<file path="config.mk">
export PLATFORM = asap7
export DESIGN_NAME = ex_stage
export DESIGN_NICKNAME = d
export VERILOG_FILES = /design/src/rtl/ex_stage.sv
export SDC_FILE = /design/constraint.sdc
export NUM_CORES = 2
export LEC_CHECK = 0
export ABC_AREA = 1
export ABC_CLOCK_PERIOD_IN_PS = 440
export BUFFER_PORTS_ARGS = -buffer_cell BUFx2_ASAP7_75t_R
export CAP_MARGIN = 20
export CORE_AREA = 1 1 37.5 37.7
export CORNER = BC
export DETAILED_ROUTE_END_ITERATION = 10
export DIE_AREA = 0 0 38.5 38.7
export PLACE_DENSITY = 0.7
export SETUP_SLACK_MARGIN = 2.0
export SYNTH_ARGS = -nofsm -noshare
export SYNTH_HDL_FRONTEND = slang
export SYNTH_SLANG_ARGS = --single-unit
export TNS_END_PERCENT = 5
</file>
<file path="constraint.sdc">
# times in ps, capacitances in fF
create_clock -name CLK -period 440 [get_ports CLK]
set_input_delay 66 -clock CLK [delete_from_list [all_inputs] [get_ports CLK]]
set_output_delay 66 -clock CLK [all_outputs]
set_load 1 [all_outputs]
</file>
<file path="src/rtl/ex_stage.sv">
// MIPS execute stage: single-cycle ALU plus an iterative 32-step multiply/divide
// unit owning the architectural HI/LO registers.
module ex_stage (
    input  logic        CLK,
    input  logic        RST,
    input  logic [31:0] Ins,
    input  logic [31:0] Rdata1,
    input  logic [31:0] Rdata2,
    input  logic [31:0] Ed32,
    output logic [31:0] Result,
    output logic        Stall,
    output logic        MdBusy
);

    localparam logic [5:0] OP_RTYPE = 6'h00, OP_ADDI  = 6'h08, OP_ADDIU = 6'h09,
                           OP_SLTI  = 6'h0A, OP_SLTIU = 6'h0B, OP_ANDI  = 6'h0C,
                           OP_ORI   = 6'h0D, OP_XORI  = 6'h0E, OP_LUI   = 6'h0F,
                           OP_LW    = 6'h23, OP_SW    = 6'h2B;

    localparam logic [5:0] F_SLL  = 6'h00, F_SRL   = 6'h02, F_SRA  = 6'h03,
                           F_MFHI = 6'h10, F_MTHI  = 6'h11, F_MFLO = 6'h12,
                           F_MTLO = 6'h13, F_MULT  = 6'h18, F_MULTU = 6'h19,
                           F_DIV  = 6'h1A, F_DIVU  = 6'h1B, F_ADD  = 6'h20,
                           F_ADDU = 6'h21, F_SUB   = 6'h22, F_SUBU = 6'h23,
                           F_AND  = 6'h24, F_OR    = 6'h25, F_XOR  = 6'h26,
                           F_NOR  = 6'h27, F_SLT   = 6'h2A, F_SLTU = 6'h2B;

    typedef enum logic [1:0] {IDLE, BUSY, DONE} md_state_t;

    md_state_t   state, state_next;
    logic [4:0]  cnt;
    logic [64:0] acc;
    logic [31:0] opb;
    logic        is_div, neg_q, neg_r, div_zero;
    logic [31:0] hi, lo;

    logic [5:0]  op, funct;
    logic [4:0]  shamt;
    logic [31:0] zimm;
    logic        rtype, is_md, md_signed, md_div, is_mthi, is_mtlo;

    assign op     = Ins[31:26];
    assign funct  = Ins[5:0];
    assign shamt  = Ins[10:6];
    assign zimm   = {16'h0, Ins[15:0]};
    assign rtype  = (op == OP_RTYPE);
    assign md_div    = (funct == F_DIV)  || (funct == F_DIVU);
    assign md_signed = (funct == F_MULT) || (funct == F_DIV);
    assign is_md     = rtype && (md_div || funct == F_MULT || funct == F_MULTU);
    assign is_mthi   = rtype && (funct == F_MTHI);
    assign is_mtlo   = rtype && (funct == F_MTLO);

    // Operands are latched as magnitudes; signs are re-applied on the last step.
    logic        sign_a, sign_b;
    logic [31:0] mag_a, mag_b;
    assign sign_a = md_signed & Rdata1[31];
    assign sign_b = md_signed & Rdata2[31];
    assign mag_a  = sign_a ? -Rdata1 : Rdata1;
    assign mag_b  = sign_b ? -Rdata2 : Rdata2;

    // One iteration of shift-add (mul) or restoring shift-subtract (div).
    logic [32:0] mul_sum, div_sh, div_diff;
    logic        div_ge;
    logic [31:0] div_rem;
    logic [64:0] mul_next, div_next, step;
    assign mul_sum  = acc[64:32] + {1'b0, opb};
    assign mul_next = acc[0] ? ({mul_sum, acc[31:0]} >> 1) : (acc >> 1);
    assign div_sh   = {acc[63:32], acc[31]};
    assign div_diff = div_sh - {1'b0, opb};
    assign div_ge   = (div_sh >= {1'b0, opb});
    assign div_rem  = div_ge ? div_diff[31:0] : div_sh[31:0];
    assign div_next = {1'b0, div_rem, acc[30:0], div_ge};
    assign step     = is_div ? div_next : mul_next;

    logic [63:0] prod_fix;
    logic [31:0] hi_fin, lo_fin;
    assign prod_fix = neg_q ? -step[63:0] : step[63:0];
    assign hi_fin = is_div ? (neg_r ? -step[63:32] : step[63:32]) : prod_fix[63:32];
    assign lo_fin = is_div ? (div_zero ? 32'hFFFF_FFFF : (neg_q ? -step[31:0] : step[31:0]))
                           : prod_fix[31:0];

    logic unused_bits;
    assign unused_bits = ^{Ins[25:16], div_diff[32]};

    always_ff @(posedge CLK or posedge RST) begin
        if (RST) state <= IDLE;
        else     state <= state_next;
    end

    // NOTE: every output of this block gets a default first so no path leaves a latch.
    always_comb begin
        state_next = state;
        Stall      = 1'b0;
        MdBusy     = (state != IDLE);
        case (state)
            IDLE: if (is_md) begin
                Stall      = 1'b1;
                state_next = BUSY;
            end
            BUSY: begin
                Stall = 1'b1;
                if (cnt == 5'd31) state_next = DONE;
            end
            DONE:    state_next = IDLE;
            default: state_next = IDLE;
        endcase
        if (RST) Stall = 1'b0;
    end

    // NOTE: sequential state uses non-blocking assignments so every register samples pre-edge values.
    always_ff @(posedge CLK or posedge RST) begin
        if (RST) begin
            cnt      <= '0;
            acc      <= '0;
            opb      <= '0;
            is_div   <= 1'b0;
            neg_q    <= 1'b0;
            neg_r    <= 1'b0;
            div_zero <= 1'b0;
            hi       <= '0;
            lo       <= '0;
        end else begin
            case (state)
                IDLE: begin
                    if (is_md) begin
                        acc      <= {33'h0, mag_a};
                        opb      <= mag_b;
                        is_div   <= md_div;
                        neg_q    <= sign_a ^ sign_b;
                        neg_r    <= sign_a;
                        div_zero <= md_div && (Rdata2 == 32'h0);
                        cnt      <= '0;
                    end else if (is_mthi) begin
                        hi <= Rdata1;
                    end else if (is_mtlo) begin
                        lo <= Rdata1;
                    end
                end
                BUSY: begin
                    acc <= step;
                    cnt <= cnt + 5'd1;
                    if (cnt == 5'd31) begin
                        hi <= hi_fin;
                        lo <= lo_fin;
                    end
                end
                default: ;
            endcase
        end
    end

    always_comb begin
        Result = '0;
        case (op)
            OP_RTYPE: case (funct)
                F_SLL:         Result = Rdata2 << shamt;
                F_SRL:         Result = Rdata2 >> shamt;
                F_SRA:         Result = $signed(Rdata2) >>> shamt;
                F_MFHI:        Result = hi;
                F_MFLO:        Result = lo;
                F_ADD, F_ADDU: Result = Rdata1 + Rdata2;
                F_SUB, F_SUBU: Result = Rdata1 - Rdata2;
                F_AND:         Result = Rdata1 & Rdata2;
                F_OR:          Result = Rdata1 | Rdata2;
                F_XOR:         Result = Rdata1 ^ Rdata2;
                F_NOR:         Result = ~(Rdata1 | Rdata2);
                F_SLT:         Result = {31'h0, $signed(Rdata1) < $signed(Rdata2)};
                F_SLTU:        Result = {31'h0, Rdata1 < Rdata2};
                default:       Result = '0;
            endcase
            OP_ADDI, OP_ADDIU: Result = Rdata1 + Ed32;
            OP_SLTI:           Result = {31'h0, $signed(Rdata1) < $signed(Ed32)};
            OP_SLTIU:          Result = {31'h0, Rdata1 < Ed32};
            OP_ANDI:           Result = Rdata1 & zimm;
            OP_ORI:            Result = Rdata1 | zimm;
            OP_XORI:           Result = Rdata1 ^ zimm;
            OP_LUI:            Result = {Ins[15:0], 16'h0};
            OP_LW, OP_SW:      Result = Rdata1 + Ed32;
            default:           Result = '0;
        endcase
    end

endmodule
</file>
==> reports/metrics.cfg <==
[layout]
final_layout_size_suffix_gt1_share_pct = 30.22
final_util_pct = 41.54
syn2layout_area_growth_pct = 9.815
diodes = 0
nets = 5386
fillers = 6701
fin_cells = 5600

[cts]
cts.htree.levels = 4
cts-root-buf = BUFx8
clock_latency_ps = 65
cts_tree = done
cts_hold_buf = 0
clockBufferDepth = 2
clkSlewWorstSetupHoldPaths_ps = 12
cts_sinks = 171
cts_buffers = 17

[critical_path]
crit_path_end_kind = primary output
cp_cell_sequence = BUFx12f -> AND2x4 -> FAx1 -> INVx1 -> FAx1 -> INVx1 -> MAJx2 -> AND2x4 -> OA21x2 -> AO21x1 -> AO21x2 -> AND3x4 -> OAI21x1 -> AOI211x1 -> NAND2x1 -> AND2x2 -> XOR2x2 -> AOI221x1 -> NAND2x1 -> BUFx3
worstPathRequired_ps = 374
cp-start-kind = input pin
critPathMaxStageDelay_ps = 25
crit_fanout = 3
worstPathArrival_ps = 407
path_class = in -> out
slowest_stage = XOR2x2

[placed_design]
hpwl_mm = 14.50
port_buffers = 153
placed_cells = 5558
gp_congestion = 0.7187

[grt]
grt_pass1_vias = 40450
grt_max_degree = 56
grt_pass1_wl_mm = 24.93
overflow = 0
global_route.usage.total_pct = 13.75

[sta]
rsz0062_at_grt = yes
slew_violations = 0
finalSetupTns_ps = -362.7
period_share_pct = 107.5
setup_viol = 32
relSlewSlack_pct = 26.83
fin_ws_ps = -33.10
finClkSkew_ps = 8.469
fmax_mhz = 2114
period_needed_ps = 473.1
worstMarginPinSlew_ps = 234.2
whs_ps = 23.07
finalHoldViolCount = 0

[yosys]
ys_async_sr_fraction_pct = 100.0
synthCells = 4835
netlist_area_um2 = 502.5
synthFlopType = DFFASRHQNx1
syn_area_per_cell_um2 = 0.1039
ys_ff_latch = 171
ys_warn_count = 1
ys_types = 43
ys_seq_area_share_pct = 12.90

[floorplan]
die_h_um = 38.70
die_area_um2 = 1490
rows = 135
core_region_area_um2 = 1329
start_util_pct = 37.82
ioPinCount = 164
die_w_um = 38.50

[outcome]
outcome = complete, but fails checks
violations = negative setup slack

[job]
max-cap-violations = 0

[detailed_routing]
dr_wl_m4_mm = 3.097
wl_per_cell_um = 3.155
first_iter_violations = 956
m3_length_mm = 8.514
vias = 47360
drc_errors = 0
ant_nets = 0
first_pass_iters = 5
wl_m2_mm = 5.198
via_per_inst = 8.457
wl_mm = 17.67

[power]
leakage_nw = 382.5
ir_drop_uv = 5097
p_per_area_nw_per_um2 = 8169
totalPowerFinal_w = 0.004508

[hold_path]
hold_class = in -> async

==> worst max-delay path, delay by kind of cell <==
kind | cells | cell delay, ps
fa+ha+maj | 3 | 61
compound gates | 6 | 101
simple gates | 6 | 100
buf+inv | 4 | 51
xor+xnor | 1 | 25
==> through the flow <==
step                      setup WS, ps  cell area, µm²
after floorplan                 -20.96           510.3
after global placement          -46.12           541.6
after detailed placement        -45.13           541.6
after CTS                       -35.50           550.9
after global routing            -38.71           551.9
final                           -33.10           551.9
==> cell usage after synthesis, types with 18 or more instances <==
cell type	number	area share, %
INVx1	611	5.3
NOR2x1	593	10
AO21x1	589	10
NAND2x1	457	8.0
AND2x2	397	6.9
AOI21x1	297	6.9
OAI21x1	288	6.7
BUFx2	240	3.5
OA21x2	183	3.7
DFFASRHQNx1	171	13
AND3x1	161	2.8
XOR2x2	154	4.9
AO32x1	71	1.6
OA211x2	70	1.6
XNOR2x2	64	2.0
AOI22x1	53	1.5
OR2x2	52	0.91
MAJx2	38	0.99
OR4x1	37	0.75
AO221x1	34	0.99
BUFx3	29	0.50
OAI22x1	22	0.64
AND4x1	21	0.43
OA22x2	21	0.61
NAND3x1	19	0.61
OR5x1	18	0.42
==> cells in the final DEF (no fill, tap or decap), types with 6 or more instances in the layout <==
cell type    count
INVx1          599
NOR2x1         588
AO21x1         588
NAND2x1        453
AND2x2         394
BUFx3          331
AOI21x1        297
OAI21x1        288
OA21x2         183
DFFASRHQNx1    171
TIEHIx1        171
AND3x1         160
XOR2x2         154
BUFx2          140
AO32x1          71
OA211x2         70
XNOR2x2         64
AOI22x1         53
OR2x2           52
MAJx2           38
OR4x1           37
AO221x1         34
BUFx6f          33
OAI22x1         22
NAND2x2         21
INVx2           21
AND4x1          21
OA22x2          21
NOR2x2          20
NAND3x1         19
OR5x1           18
NOR3x1          16
BUFx16f         16
AOI221x1        14
AND5x1          13
OR3x1           12
AOI211x1         9
AND2x4           8
FAx1             7
XNOR2x1          6
==> sequential cells by signal, summed over array words and instances (netlist names) <==
signal and count:
is_div 1, lo 32, cnt 5, neg_r 1
div_zero 1, neg_q 1, opb 32, acc 64
hi 32, state 2
==> power by group <==
part           switching, W  leakage, nW  internal (W)
logic               0.00178          355       0.00121
clock network      0.000294         7.02      0.000417
registers          0.000125         20.2      0.000684
total               0.00220          382       0.00231
==> area by class of cell <==
type | instances | area, µm² | area share (%)
multi-input cells | 3759 | 389.3 | 70.54
flip-flops and latches | 171 | 64.82 | 11.75
repair buffers | 508 | 44.63 | 8.087
inverters | 621 | 27.50 | 4.983
well taps | 338 | 9.856 | 1.786
tie cells | 171 | 7.480 | 1.355
clock buffers | 21 | 6.080 | 1.102
clock inverters | 11 | 2.202 | 0.3989
==> routing by layer <==
metal	vias to the layer above	GRT usage, %	share of wire [%]
M5	39	3.930	4.6
M7	-	0.04478	0.051
M2	25410	28.68	29
M3	4527	28.40	48
M4	611	5.888	18
M1	16770	-	-
M6	8	0.07838	0.17
==> worst paths after layout <==
kind / from / to / slack, ps / cells after the start
worst max-delay path: Rdata1[0] / Result[23] / -33 / 20
worst min-delay path: RST / acc[9] / 23 / 2
worst max register to register: opb[19] / hi[26] / -13 / 22
worst min register to register: hi[2] / hi[2] / 40 / 1
max in group asynchronous: RST / acc[54] / 268 / 3
min in group CLK: Rdata2[0] / opb[0] / 37 / 3
==> logic make-up after synthesis <==
family,Yosys count,share of synthesized area (%)
adders and majority gates,45,1.277
AOI/OAI and AO/OA,1656,35.61
xor gates and xnor gates,224,7.166
and+or+nand+nor,1834,33.25
buffers and inverters,904,9.792
other,1,0.008704
DFF,171,12.90
==> timing repair <==
action / CTS / global route
gates resized for setup: 25 / 13
setup buffers: 5 / 5
setup endpoints to repair: 36 / 52
gates cloned: 0 / 0
pin swaps: 33 / 29
(Power assumes the default switching activity.)
